$ cat config.mk
export PLATFORM = ihp-sg13g2
export DESIGN_NAME = spi_flash_reader
export DESIGN_NICKNAME = d
export VERILOG_FILES = /design/src/rtl/spi_flash_reader.sv
export SDC_FILE = /design/constraint.sdc
export NUM_CORES = 1
export LEC_CHECK = 0
export ABC_AREA = 1
export BUFFER_PORTS_ARGS = -buffer_cell sg13g2_buf_1
export CAP_MARGIN = 30
export CORE_MARGIN = 20
export CORE_UTILIZATION = 59
export CTS_BUF_LIST = sg13g2_buf_16
export DETAILED_ROUTE_END_ITERATION = 8
export MAX_ROUTING_LAYER = Metal4
export PLACE_DENSITY = 0.87
export SYNTH_ARGS = -nofsm -noshare
export SYNTH_HDL_FRONTEND = slang
export SYNTH_SLANG_ARGS = --single-unit
$ cat constraint.sdc
create_clock -name clk -period 2.8 [get_ports clk]
set_input_delay 0.42 -clock clk [delete_from_list [all_inputs] [get_ports clk]]
set_output_delay 0.42 -clock clk [all_outputs]
set_load 0.05 [all_outputs]
$ cat src/rtl/spi_flash_reader.sv
// Reads a run of bytes from a SPI flash through the SPI controller register port and streams them out.
// Latency: opcode + 3 address bytes (+1 dummy with SPI_FLASH_FAST_READ_EN) before the first data byte, then one byte per SPI transfer.
// Backpressure: a one-entry hold register drives out_valid; a full hold register stalls the next capture, never drops a byte.
module spi_flash_reader (
  input  logic        clk,
  input  logic        reset,
  input  logic        start,
  input  logic [23:0] flash_addr,
  input  logic [15:0] byte_count,
  input  logic [1:0]  cs_sel,
  output logic        busy,
  output logic        done,
  output logic [7:0]  out_data,
  output logic        out_valid,
  input  logic        out_ready,
  output logic [2:0]  spi_reg_addr,
  output logic [7:0]  spi_reg_wdata,
  input  logic [7:0]  spi_reg_rdata,
  output logic [1:0]  spi_reg_sel,
  output logic        spi_reg_read,
  output logic        spi_reg_write,
  input  logic        spi_int
);

`ifdef SPI_FLASH_FAST_READ_EN
  localparam logic [7:0] READ_OPCODE = 8'h0B;
`else
  localparam logic [7:0] READ_OPCODE = 8'h03;
`endif

  // Issue states (CMD/ADDR/DUMMY/DATA/END) last exactly one cycle, so every strobe is one cycle wide.
  typedef enum logic [2:0] {
    IDLE, CMD, WAIT, ADDR, DUMMY, DATA, END, FIN
  } state_t;

  // Remembers which kind of byte the WAIT state is waiting on.
  typedef enum logic [1:0] {
    PH_CMD, PH_ADDR, PH_DUMMY, PH_DATA
  } phase_t;

  state_t      state_q, state_d;
  phase_t      phase_q, phase_d;
  logic [1:0]  idx_q, idx_d;
  logic [23:0] addr_q, addr_d;
  logic [15:0] remaining_q, remaining_d;
  logic [1:0]  sel_q, sel_d;
  logic [7:0]  hold_q, hold_d;
  logic        hold_full_q, hold_full_d;
  logic        wait_first_q, wait_first_d;
  logic        done_q, done_d;

  assign busy        = (state_q != IDLE);
  assign done        = done_q;
  assign out_valid   = hold_full_q;
  assign out_data    = hold_q;
  assign spi_reg_sel = sel_q;

  // State and datapath registers; synchronous reset abandons any transfer silently.
  always_ff @(posedge clk) begin
    if (reset) begin
      state_q      <= IDLE;
      phase_q      <= PH_CMD;
      idx_q        <= 2'd0;
      addr_q       <= 24'd0;
      remaining_q  <= 16'd0;
      sel_q        <= 2'd0;
      hold_q       <= 8'd0;
      hold_full_q  <= 1'b0;
      wait_first_q <= 1'b0;
      done_q       <= 1'b0;
    end else begin
      state_q      <= state_d;
      phase_q      <= phase_d;
      idx_q        <= idx_d;
      addr_q       <= addr_d;
      remaining_q  <= remaining_d;
      sel_q        <= sel_d;
      hold_q       <= hold_d;
      hold_full_q  <= hold_full_d;
      wait_first_q <= wait_first_d;
      done_q       <= done_d;
    end
  end

  // Next-state, register-port strobes and hold-register handshake.
  always_comb begin
    state_d       = state_q;
    phase_d       = phase_q;
    idx_d         = idx_q;
    addr_d        = addr_q;
    remaining_d   = remaining_q;
    sel_d         = sel_q;
    hold_d        = hold_q;
    hold_full_d   = hold_full_q;
    wait_first_d  = 1'b0;
    done_d        = 1'b0;
    spi_reg_write = 1'b0;
    spi_reg_read  = 1'b0;
    spi_reg_addr  = 3'd0;
    spi_reg_wdata = 8'd0;

    // Downstream consumption frees the hold register regardless of FSM state.
    if (hold_full_q && out_ready) begin
      hold_full_d = 1'b0;
    end

    case (state_q)
      IDLE: begin
        if (start) begin
          addr_d      = flash_addr;
          remaining_d = byte_count;
          sel_d       = cs_sel;
          idx_d       = 2'd0;
          if (byte_count == 16'd0) begin
            // Empty request completes immediately without touching the SPI port.
            done_d = 1'b1;
          end else begin
            state_d = CMD;
          end
        end
      end

      CMD: begin
        spi_reg_write = 1'b1;
        spi_reg_addr  = 3'd0;
        spi_reg_wdata = READ_OPCODE;
        phase_d       = PH_CMD;
        wait_first_d  = 1'b1;
        state_d       = WAIT;
      end

      ADDR: begin
        spi_reg_write = 1'b1;
        spi_reg_addr  = 3'd1;
        case (idx_q)
          2'd0:    spi_reg_wdata = addr_q[23:16];
          2'd1:    spi_reg_wdata = addr_q[15:8];
          default: spi_reg_wdata = addr_q[7:0];
        endcase
        phase_d      = PH_ADDR;
        wait_first_d = 1'b1;
        state_d      = WAIT;
      end

      DUMMY: begin
        spi_reg_write = 1'b1;
        spi_reg_addr  = 3'd1;
        spi_reg_wdata = 8'h00;
        phase_d       = PH_DUMMY;
        wait_first_d  = 1'b1;
        state_d       = WAIT;
      end

      DATA: begin
        spi_reg_write = 1'b1;
        spi_reg_addr  = 3'd1;
        spi_reg_wdata = 8'h00;
        phase_d       = PH_DATA;
        wait_first_d  = 1'b1;
        state_d       = WAIT;
      end

      WAIT: begin
        // Point at the data register during the data phase so rdata is the received byte.
        if (phase_q == PH_DATA) begin
          spi_reg_addr = 3'd1;
        end
        // spi_int may still show the previous byte's completion on the first cycle after a write.
        if (spi_int && !wait_first_q) begin
          case (phase_q)
            PH_CMD: begin
              idx_d   = 2'd0;
              state_d = ADDR;
            end
            PH_ADDR: begin
              if (idx_q == 2'd2) begin
`ifdef SPI_FLASH_FAST_READ_EN
                state_d = DUMMY;
`else
                state_d = DATA;
`endif
              end else begin
                idx_d   = idx_q + 2'd1;
                state_d = ADDR;
              end
            end
            PH_DUMMY: begin
              state_d = DATA;
            end
            PH_DATA: begin
              // A full hold register stalls here; spi_int stays set until the next write.
              if (!hold_full_q) begin
                hold_d      = spi_reg_rdata;
                hold_full_d = 1'b1;
                remaining_d = remaining_q - 16'd1;
                state_d     = (remaining_q == 16'd1) ? END : DATA;
              end
            end
            default: state_d = IDLE;
          endcase
        end
      end

      END: begin
        // Register 0 read tells the controller to release chip select.
        spi_reg_read = 1'b1;
        spi_reg_addr = 3'd0;
        state_d      = FIN;
      end

      FIN: begin
        if (!hold_full_q) begin
          done_d  = 1'b1;
          state_d = IDLE;
        end
      end

      default: state_d = IDLE;
    endcase
  end

endmodule

Word-level counts from Yosys, hierarchy flattened
Cells that the tools add are included.
{"block": "classes", "addsub": 2, "div": 0, "muxes": 35, "n_mul": 0, "n_eq_ne": 22, "order_cmp": 0, "n_bitwise": 1, "shift": 0, "n_reduce_logical": 17}
{"cell": "$mux 16", "n": 4}
{"cell": "$pmux 16 s2", "n": 1}
{"cell": "$pmux 8 s2", "n": 2}
{"cell": "$mux 3", "n": 6}
{"cell": "$eq 16x1->1 const B", "n": 1}
{"cell": "$logic_not 16->1", "n": 1}
{"cell": "$sub 16x1->16 const B", "n": 1}
{"cell": "$pmux 3 s5", "n": 1}
{"cell": "$reduce_and 5->1", "n": 3}
{"cell": "$eq 3x3->1 const B", "n": 4}
{"cell": "$ne 2x2->1 const B", "n": 6}
{"cell": "$pmux 3 s4", "n": 1}
{"cell": "$mux 1", "n": 11}
{"cell": "$mux 2", "n": 4}
{"cell": "$pmux 2 s2", "n": 2}
{"cell": "$pmux 2 s4", "n": 1}
{"cell": "$eq 2x2->1 const B", "n": 3}
{"cell": "$eq 3x2->1 const B", "n": 2}
{"cell": "$ne 3x3->1 const B", "n": 2}
{"cell": "$eq 2x1->1 const B", "n": 2}
{"cell": "$logic_not 2->1", "n": 2}
{"cell": "$pmux 1 s2", "n": 2}
{"cell": "$reduce_and 4->1", "n": 1}
{"cell": "$reduce_bool 4->1", "n": 1}
{"cell": "12 further kinds", "n": 13}
{"block": "word_totals", "ramBits": 0, "inputBits": 55, "mem_bits_ro": 0, "ff_bits": 60, "output_inout_bits": 26, "memories": 0, "wordCells": 87, "latchBits": 0}

Longest topological paths before layout
Gate-level depths: netlist (run 1).
{"block": "logic_depth", "ltp_word": 6, "ltp_mapped": 10, "mapped_depth_nobuf": 10}

Worst setup path after synthesis (run 1)
OpenSTA, ideal clock, no wires.
{"block": "synth_path", "path_kind": "register to output", "from": "register state_q[1]", "to": "output port spi_reg_wdata[2]", "arrival_ns": 0.940, "path_buffers": 0, "path_slack_ns": 1.440, "required_ns": 2.380, "path_stages_with_launch": 5, "path_cell_list": "dfrbpq_1 inv_1 nor3_1 inv_1 a21oi_1"}
{"block": "synth_via", "elab_chain_cells": 2, "word_cells_on_any_way": 3, "classes_between": "eq/ne (2); mux (1)"}
{"item": "start: declaration", "line": "41", "rtl": "state_t state_q, state_d;"}
{"item": "start signal: assignment", "line": "72", "rtl": "state_q <= state_d;"}
{"item": "$eq 3x2->1 / $eq 3x1->1 (equally long branches)", "line": "107", "rtl": "case (state_q)"}
{"item": "$pmux 8 s2 (*)", "line": "107"}
{"item": "end: declaration", "line": "17", "rtl": "output logic [7:0] spi_reg_wdata,"}
Mark *: on every way between the ends. The rest lies on a longest branch, timed or not.

Worst setup path after layout (run 1)
{"block": "layout_path", "from": "register state_q[1]", "to": "output port spi_reg_write"}
{"block": "layout_via", "elab_chain_cells": 3, "word_cells_on_any_way": 6, "classes_between": "eq/ne (4); mux (1); reduce/logical (1)"}
{"item": "$eq 3x2->1, or another cell as far along", "line": "107"}
{"item": "$reduce_or 4->1 (no line) (*)"}
{"item": "$mux 1 (*)", "line": "107"}
{"item": "end: declaration", "line": "21", "rtl": "output logic spi_reg_write,"}
Marked as above.

==> flow_summary_export.csv, run 1 <==
group,metric,value,unit
cts,cts_hold_buf,0,
setup_path,crit_arrival,1.35,ns
cts,htree_levels,4,
drt,ant_nets,0,
timing,period_needed,1.77,ns
setup_path,startpoint_type,"flip-flop",
synthesis,avgSynthCellArea,13.7,um2
cts,cts_buffers,17,
grt,grt_pass1_vias,3383,
timing,finalSetupViolCount,0,
cts,ctsResizeCount,0,
grt,use_metal3,13.3,%
cts,cts_buffer_depth,2,
hold_path,hp-class,"reg -> reg",
timing,final.setup.tns,0,ns
grt,grt-busiest-layer,"Metal2",
placed_design,dp_hpwl,10.4,mm
timing,worst-slew-pin-transition,0.271,ns
cts,clock_latency,0.22,ns
setup_path,crit_type,"reg -> out",
cts,cts_tree,"built",
synthesis,ys_seq_elements,60,
layout,drive_above_1_share,4.33,%
setup_path,worstReg2RegEnd,"addr_q[22]",
placed_design,portBuffers,78,
grt,grt_max_degree,17,
floorplanning,dieArea,19800,um2
cts,post-cts-setup-buffer-count,0,
run_status,violations,"max-fanout violations",
synthesis,netlist_area,5990,um2
layout,syn_to_final_growth,29.9,%
drt,drtIter0Drc,353,
timing,max_freq,0.565,GHz
cts,numClockSinks,60,
timing,final.period_utilization,63.2,%
pwr,power.leakage,161,nW
timing,drv_fanout,1,
setup_path,r2r-start,"state_q[2]",
floorplanning,coreArea,9480,um2
drt,via_per_inst,5.75,
hold_path,worstHoldEndpoint,"spi_reg_sel[0]",
floorplanning,dieWidth,141,um
timing,slew_viol_final,0,
flow_run,maxCapViolCount,0,
setup_path,crit_fanout,8,
grt,antenna_found_initial,0,
synthesis,synth.area.top_cells,"dfrbpq_1 (49%), a21oi_1 (9.5%), o21ai_1 (8.3%), nand2_1 (6.8%), inv_1 (6.4%)",
cts,cts.clk_slew.worst_paths,0.02,ns
synthesis,synth_top_area_cell,"dfrbpq_1",
placed_design,gp_congestion,0.668,
timing,rsz0062_at_grt,"no",
timing,slew_headroom,89.2,%
timing,final_hold_viol_count,0,
placed_design,dp.cells,579,
floorplanning,fp.dieH,141,um
layout,antennaDiodeCount,0,
pwr,p_per_area,466,nW/um2
grt,globalRouteOverflowTotal,0,
hold_path,hp-start,"spi_reg_sel[0]",
grt,grt_pass1_wl,21.3,mm
synthesis,yosysWarningCount,1,
cts,root_buffer,"buf_16",
drt,route.detailed.drc,0,
setup_path,reg2reg_slack,1.24,ns
floorplanning,core.rowCount,25,
grt,grtUsageTotal,13.5,%
drt,vias,3447,
setup_path,cp.required,2.38,ns
floorplanning,taps,0,
drt,drt_pass1_iterations,5,
floorplanning,start_util,63.2,%
setup_path,critPathCaptureType,"primary output",
synthesis,synth_top_area_share,49.1,%
run_status,status,"finished, violations left",
synthesis,synth.distinct_cells,25,
grt,metal4_usage,0.309,%
grt,metal2_usage,27.0,%
setup_path,rr_worst_depth,7,
layout,nets,653,
drt,wl_per_cell,22.7,um
layout,fin_cells,600,
drt,drt-total-wl,13.6,mm
pwr,irDropWorstVdd,4.05,mV
floorplanning,io_pins,81,
synthesis,yosysSeqAreaShare,49.1,%
hold_path,holdPathStages,2,
timing,fin_skew,0.0140,ns
synthesis,syn_inst,438,
==> sequential cells by signal (all words and copies together), names as in the netlist, 2 cells and up <==
register and flops:
phase_q 2, idx_q 2, spi_reg_sel 2, addr_q 24, out_data 8, state_q 3, remaining_q 16
==> power by group <==
part	total, mW	switching (mW)	internal (mW)
Sequential	1.53	0.0927	1.44
Combinational	0.901	0.633	0.268
Clock	1.19	0.318	0.877
==> worst max-delay path: stages (launching register included) <==
cell      delay, ns
dfrbpq_1       0.25
inv_1          0.09
nor3_1         0.19
inv_1          0.19
nand2_1        0.08
nor2_1         0.08
inv_1          0.05
buf_1          0.21
==> cell usage in the layout, fill, tap and decap left out, drive strengths merged <==
cell / instances
a21o: 3
a21oi: 63
a221oi: 3
a22oi: 9
buf: 119
dfrbpq: 60
inv: 75
nand2: 61
nand2b: 8
nand3: 11
nand3b: 1
nand4: 2
nor2: 43
nor2b: 9
nor3: 15
nor4: 1
o21ai: 55
tiehi: 60
tielo: 2
==> area by class of cell <==
class                      instances  area (um2)
tie                               62         450
clock inverter                     4        21.8
inverter                          71         388
fill                             376        1700
multi-input combinational        284        2470
timing repair buffer             102         740
clock buffer                      17         771
sequential                        60        2940
==> Yosys cell counts <==
library cell and instances:
o21ai_1 55, nand3b_1 1, buf_1 16, tiehi 1
buf_8 1, nor2_2 2, nand2b_1 8, inv_2 1
nor3_2 1, nand4_1 2, nor3_1 14, a21oi_1 63
dfrbpq_1 60, a22oi_1 9, tielo 1, buf_2 4
nand2_2 5, nor4_1 1, a21o_1 3, inv_1 70
nand2_1 56, nor2b_1 9, nand3_1 11, nor2_1 41
a221oi_1 3
==> per-layer routing <==
layer | wire length, um | up-vias
Metal5 | 0 | -
Metal4 | 1010 | 0
Metal3 | 5370 | 208
Metal2 | 7250 | 1509
Metal1 | - | 1730
==> metrics by stage <==
step                worst slack, ns  hold slack (ns)  power (mW)  cell area (um2)  util, %
global route                  0.842            0.296        3.78             7780     82.1
CTS                            1.04            0.284        3.62             7780     82.1
finish                         1.03            0.281        3.63             7780     82.1
global placement               1.31            0.274        2.35             6990     73.7
floorplan                      1.44            0.266        2.18             6430        -
detailed placement             1.24            0.277        2.40             6990     73.7
==> worst max-delay path by stage <==
| stage | from | endpoint | slack (ns) | cells after the start |
|---|---|---|---|---|
| 5_1_grt | state_q[0] | spi_reg_write | 0.84 | 7 |
| 6_report | state_q[1] | spi_reg_write | 1.03 | 7 |
| 3_3_place_gp | spi_int | remaining_q[5] | 1.31 | 10 |
| 4_1_cts | state_q[1] | spi_reg_write | 1.04 | 7 |
| 3_5_place_dp | start | addr_q[22] | 1.24 | 7 |
| 2_1_floorplan | state_q[1] | spi_reg_wdata[2] | 1.44 | 4 |
==> logic make-up after synthesis <==
family                 Yosys count  share of synthesized area, %
buffers and inverters           92                          9.42
AND/OR/NAND/NOR                151                          20.4
AO/OA/AOI/OAI                  133                          20.9
flip-flops                      60                          49.1
other                            2                         0.242
(Power assumes the default switching activity.)
==> inputs of run 2 (changes only) <==
- ABC_AREA: 1 -> 0
- CORE_UTILIZATION: 59 -> 55
- PLACE_DENSITY: 0.87 -> 0.81
- clock period: 2.8 -> 1.8 ns (I/O delays scaled with it)
==> flow_summary_export.csv, run 2 <==
group,metric,value,unit
setup_path,crit_buf_inv,1,
synthesis,syn_inst,423,
timing,fin_skew,0.0114,ns
setup_path,critPathCaptureType,"primary output",
cts,clock_latency,0.21,ns
floorplanning,core.rowCount,27,
synthesis,yosysWarningCount,1,
grt,grt_max_degree,17,
synthesis,synth.distinct_cells,32,
cts,htree_levels,4,
timing,worst-slew-pin-transition,0.338,ns
cts,numClockSinks,60,
timing,drv_fanout,1,
synthesis,synth.area.top_cells,"dfrbpq_1 (47%), nand2_1 (11%), a21oi_1 (11%), o21ai_1 (3.6%), nor2_1 (2.8%)",
layout,fillers,513,
drt,vias,3401,
floorplanning,dieArea,21400,um2
synthesis,synth_common_cells,"nand2_1 (96), a21oi_1 (73), dfrbpq_1 (60)",
timing,slew_headroom,86.5,%
layout,drive_above_1_share,4.44,%
synthesis,synth_top_area_cell,"dfrbpq_1",
cts,cts_buffers,17,
grt,globalRouteOverflowTotal,0,
grt,grtUsageTotal,12.2,%
timing,final.setup.tns,0,ns
drt,drt-total-wl,13.7,mm
floorplanning,start_util,57.5,%
layout,layout_commonest_cell,"buf_1",
synthesis,synth.most_common_cell,"nand2_1",
pwr,power.leakage,225,nW
placed_design,dp.cells,565,
placed_design,dp_hpwl,10.6,mm
setup_path,cp_cell_sequence,"nor2b_1 -> nand2_1 -> nor2_1 -> buf_1",
cts,cts_hold_buf,0,
setup_path,crit_family,"simple AND/OR/NAND/NOR gates",
grt,grt_pass1_vias,3295,
timing,final.period_utilization,83.2,%
drt,via_per_inst,5.80,
setup_path,slowest_stage,"nand2_1",
drt,route.detailed.drc,0,
synthesis,ys_seq_elements,60,
drt,drtIter0Drc,194,
drt,drt_pass1_iterations,4,
floorplanning,fp.dieH,146,um
timing,period_needed,1.50,ns
layout,regArea,2940,um2
timing,finalSetupViolCount,0,
cts,cts.clk_slew.worst_paths,0.02,ns
setup_path,startpoint_type,"flip-flop",
run_status,status,"finished, violations left",
floorplanning,taps,0,
layout,nets,639,
setup_path,crit_arrival,1.23,ns
layout,fin_cells,586,
synthesis,synth_top_area_share,47.2,%
layout,most-common-layout-cells,"buf_1 (111), nand2_1 (96), a21oi_1 (73), dfrbpq_1 (60), tiehi (60)",
layout,final_util,73.6,%
setup_path,rr_worst_depth,6,
drt,ant_nets,0,
layout,syn_to_final_growth,28.0,%
cts,cts_tree,"built",
layout,multi_input_area,2910,um2
synthesis,synth_flop_cell,"dfrbpq_1",
grt,grt_pass1_wl,21.3,mm
setup_path,cp_num_cells,4,
drt,wl_per_cell,23.4,um
layout,largest_reg_flops,24,
synthesis,avgSynthCellArea,14.7,um2
timing,final_hold_viol_count,0,
pwr,p_per_area,620,nW/um2
timing,slew_viol_final,0,
grt,antenna_found_initial,0,
setup_path,cp.required,1.53,ns
run_status,violations,"max-fanout violations",
cts,cts_buffer_depth,2,
flow_run,maxCapViolCount,0,
floorplanning,io_pins,81,
pwr,irDropWorstVdd,8.21,mV
cts,post-cts-setup-buffer-count,0,
setup_path,slowest_delay,0.25,ns
timing,max_freq,0.668,GHz
placed_design,gp_congestion,0.656,
synthesis,netlist_area,6230,um2
cts,ctsResizeCount,0,
setup_path,crit_type,"reg -> out",
hold_path,hp-class,"in -> reg",
floorplanning,dieWidth,146,um
layout,antennaDiodeCount,0,
synthesis,yosysSeqAreaShare,47.2,%
layout,top_register,"addr_q",
floorplanning,coreArea,10800,um2
setup_path,crit_fanout,6,
hold_path,holdPathStages,3,
pwr,total_power,4.95,mW
cts,root_buffer,"buf_16",
timing,rsz0062_at_grt,"no",
placed_design,portBuffers,78,
==> run 2: cell count changes in the layout (fill, tap and decap cells not counted), sizes merged, moves of 8 or more <==
cell,before,now
inv,75,15
nand2,61,97
o21ai,55,25
nor2,43,25
and2,0,13
buf,119,130
a21oi,63,73
mux2,0,8
==> run 2: final cells by class <==
type | instances | area share (%)
inverters | 11 | 0.751
clock inverters | 4 | 0.273
tie cells | 62 | 5.64
clock buffers | 17 | 9.67
repair buffers | 113 | 10.3
flip-flops and latches | 60 | 36.9
multi-input cells | 319 | 36.5
==> run 2: power breakdown <==
part	total, mW	internal (mW)	switching [mW]
Combinational	0.958	0.334	0.624
Clock	1.85	1.36	0.489
Sequential	2.13	2.04	0.0890
==> run 2: worst reg2reg max path: stages (launching register included) <==
cell	delay [ns]
dfrbpq_1	0.22
nor3_2	0.21
and2_1	0.24
buf_1	0.21
buf_1	0.21
nand2_1	0.11
a21oi_1	0.08
==> run 2: cell families after synthesis <==
kind of cell	count (synthesis)	share of synthesized area (%)
mux	8	2.33
other cells	2	0.233
compound gates	113	17.3
simple gates	198	27.0
buf+inv	42	5.91
flops	60	47.2
==> run 2: through the flow <==
step | hold WS, ns | area, um2 | setup slack (ns)
2_1_floorplan | 0.271 | 6660 | 0.572
5_1_grt | 0.215 | 7970 | 0.220
6_report | 0.223 | 7970 | 0.302
3_3_place_gp | 0.280 | 7180 | 0.464
3_5_place_dp | 0.284 | 7180 | 0.411
4_1_cts | 0.213 | 7970 | 0.284
==> run 2: worst paths after layout <==
kind                  from          endpoint  slack (ns)
min          flash_addr[0]         addr_q[0]        0.22
max reg2reg     state_q[2]         addr_q[8]        0.38
max             state_q[1]  spi_reg_wdata[6]        0.30
min reg2reg    out_data[6]       out_data[6]        0.29
==> run 2: layer usage <==
metal | track usage [%] | routed length [um] | up-vias
Metal5 | - | 0 | -
Metal4 | 0.302 | 784 | 0
Metal3 | 12.7 | 5690 | 119
Metal2 | 23.4 | 7250 | 1527
Metal1 | - | - | 1755
==> inputs of run 3 (changes only) <==
- ABC_AREA: 0 -> 1
- CORE_UTILIZATION: 55 -> 50
- PLACE_DENSITY: 0.81 -> 0.78
- clock period: 1.8 -> 1.3 ns (I/O delays scaled with it)
==> flow_summary_export.csv, run 3 (synthesis results as in run 1) <==
group,metric,value,unit
run_status,status,"finished, violations left",
run_status,violations,"max-fanout violations",
placed_design,portBuffers,78,
cts,cts_buffers,17,
hold_path,hp-class,"in -> reg",
drt,drtIter0Drc,185,
timing,slew_viol_final,0,
flow_run,maxCapViolCount,0,
timing,setup_slack,0.0791,ns
drt,ant_nets,0,
layout,fillers,568,
placed_design,place_area,7240,um2
timing,final_hold_viol_count,0,
layout,nets,666,
floorplanning,start_util,52.0,%
layout,layout_commonest_cell,"buf_1",
layout,fin_cells,613,
floorplanning,coreArea,11500,um2
timing,drv_fanout,1,
timing,period_needed,1.22,ns
timing,worst_hold_slack,0.150,ns
cts,numClockSinks,60,
floorplanning,dieWidth,149,um
floorplanning,dieArea,22300,um2
layout,drive_above_1_share,9.62,%
layout,most-common-layout-cells,"buf_1 (95), inv_1 (71), a21oi_1 (63), tiehi (60), dfrbpq_1 (57)",
placed_design,gp_congestion,0.638,
layout,top_register,"addr_q",
setup_path,critPathCaptureType,"primary output",
setup_path,crit_fanout,8,
cts,cts_hold_buf,0,
setup_path,worstSetupStartpoint,"idx_q[0]",
grt,grtUsageTotal,11.2,%
layout,syn_to_final_growth,35.5,%
layout,final_area,8120,um2
floorplanning,core.rowCount,28,
placed_design,pre_cts_slack,0.0325,ns
placed_design,dp_hpwl,10.2,mm
drt,metal2_length,7.03,mm
grt,antenna_found_initial,0,
setup_path,critPathCapture,"spi_reg_wdata[1]",
timing,fin_skew,0.00425,ns
timing,final.period_utilization,93.9,%
pwr,total_power,8.04,mW
layout,final_util,70.4,%
setup_path,rr_worst_depth,7,
pwr,power.leakage,266,nW
drt,via_per_inst,5.41,
cts,root_buffer,"buf_16",
drt,metal3_length,5.21,mm
floorplanning,fp.dieH,149,um
pwr,p_per_area,991,nW/um2
layout,antennaDiodeCount,0,
timing,worst-slew-pin-transition,0.239,ns
timing,final.setup.tns,0,ns
setup_path,startpoint_type,"flip-flop",
pwr,irDropWorstVdd,29.9,mV
cts,clock_latency,0.21,ns
drt,drt-total-wl,12.7,mm
grt,globalRouteOverflowTotal,0,
drt,route.detailed.drc,0,
timing,finalSetupViolCount,0,
setup_path,cp.required,1.11,ns
grt,grt_pass1_wl,20.4,mm
layout,largest_reg_flops,24,
grt,grt_pass1_vias,3406,
cts,cts.clk_slew.worst_paths,0.02,ns
drt,metal4_length,441,um
grt,grt_max_degree,17,
setup_path,crit_type,"reg -> out",
cts,cts_buffer_depth,2,
setup_path,crit_arrival,1.03,ns
setup_path,worstReg2RegEnd,"remaining_q[1]",
placed_design,dp.cells,590,
cts,htree_levels,4,
floorplanning,io_pins,81,
timing,slew_headroom,90.5,%
timing,max_freq,0.819,GHz
drt,wl_per_cell,20.7,um
setup_path,r2r-start,"phase_q[0]",
cts,cts_tree,"built",
drt,drt_pass1_iterations,4,
setup_path,reg2reg_slack,0.12,ns
drt,vias,3317,
floorplanning,taps,0,
-- run 3: changes by cell type in the layout (fill, tap and decap cells not counted), sizes merged, moves of 8 or more --
cell   change
inv       +60
nand2     -36
o21ai     +30
mux2       -8
nor2      +18
a21oi     -10
and2      -13
-- run 3: worst min path at each step --
stage | cells after the start | start | end
2_1_floorplan | 2 | addr_q[21] | addr_q[21]
3_3_place_gp | 2 | spi_reg_sel[0] | spi_reg_sel[0]
3_5_place_dp | 2 | spi_reg_sel[0] | spi_reg_sel[0]
4_1_cts | 3 | spi_reg_rdata[2] | out_data[2]
5_1_grt | 3 | spi_reg_rdata[6] | out_data[6]
6_report | 3 | spi_reg_rdata[1] | out_data[1]
-- run 3: layer usage --
metal | vias to the layer above | track usage (%) | part of all wire [%]
Metal1 | 1759 | - | -
Metal2 | 1470 | 21.3 | 55
Metal3 | 88 | 11.8 | 41
Metal4 | 0 | 0.210 | 3.5
Metal5 | - | - | 0
-- run 3: what timing repair did --
item / CTS / global route
gates resized for setup: 5 / 17
pin swaps: 0 / 1
setup buffers: 0 / 2
endpoints found under the setup margin: 10 / 26
cloned: 0 / 0
-- run 3: worst max-delay path, stage by stage (launching register included) --
cell,delay [ns]
dfrbpq_1,0.21
inv_2,0.05
nor2_2,0.08
buf_8,0.10
a22oi_1,0.06
o21ai_1,0.07
a21o_1,0.16
buf_8,0.10
-- run 3: cell type report --
cell class	instances	area, um2	area share (%)
Tie cell	62	450	5.54
Clock buffer	17	771	9.50
Multi-Input combinational cell	284	2510	30.9
Sequential cell	60	2940	36.3
Inverter	71	397	4.89
Timing Repair Buffer	115	1030	12.7
Clock inverter	4	21.8	0.268
-- run 3: report_power, final --
| part | switching, mW | total [mW] | internal, mW |
|---|---|---|---|
| sequential | 0.200 | 3.31 | 3.11 |
| combinational | 1.37 | 2.17 | 0.802 |
| clock | 0.677 | 2.57 | 1.89 |
| total | 2.25 | 8.04 | 5.80 |
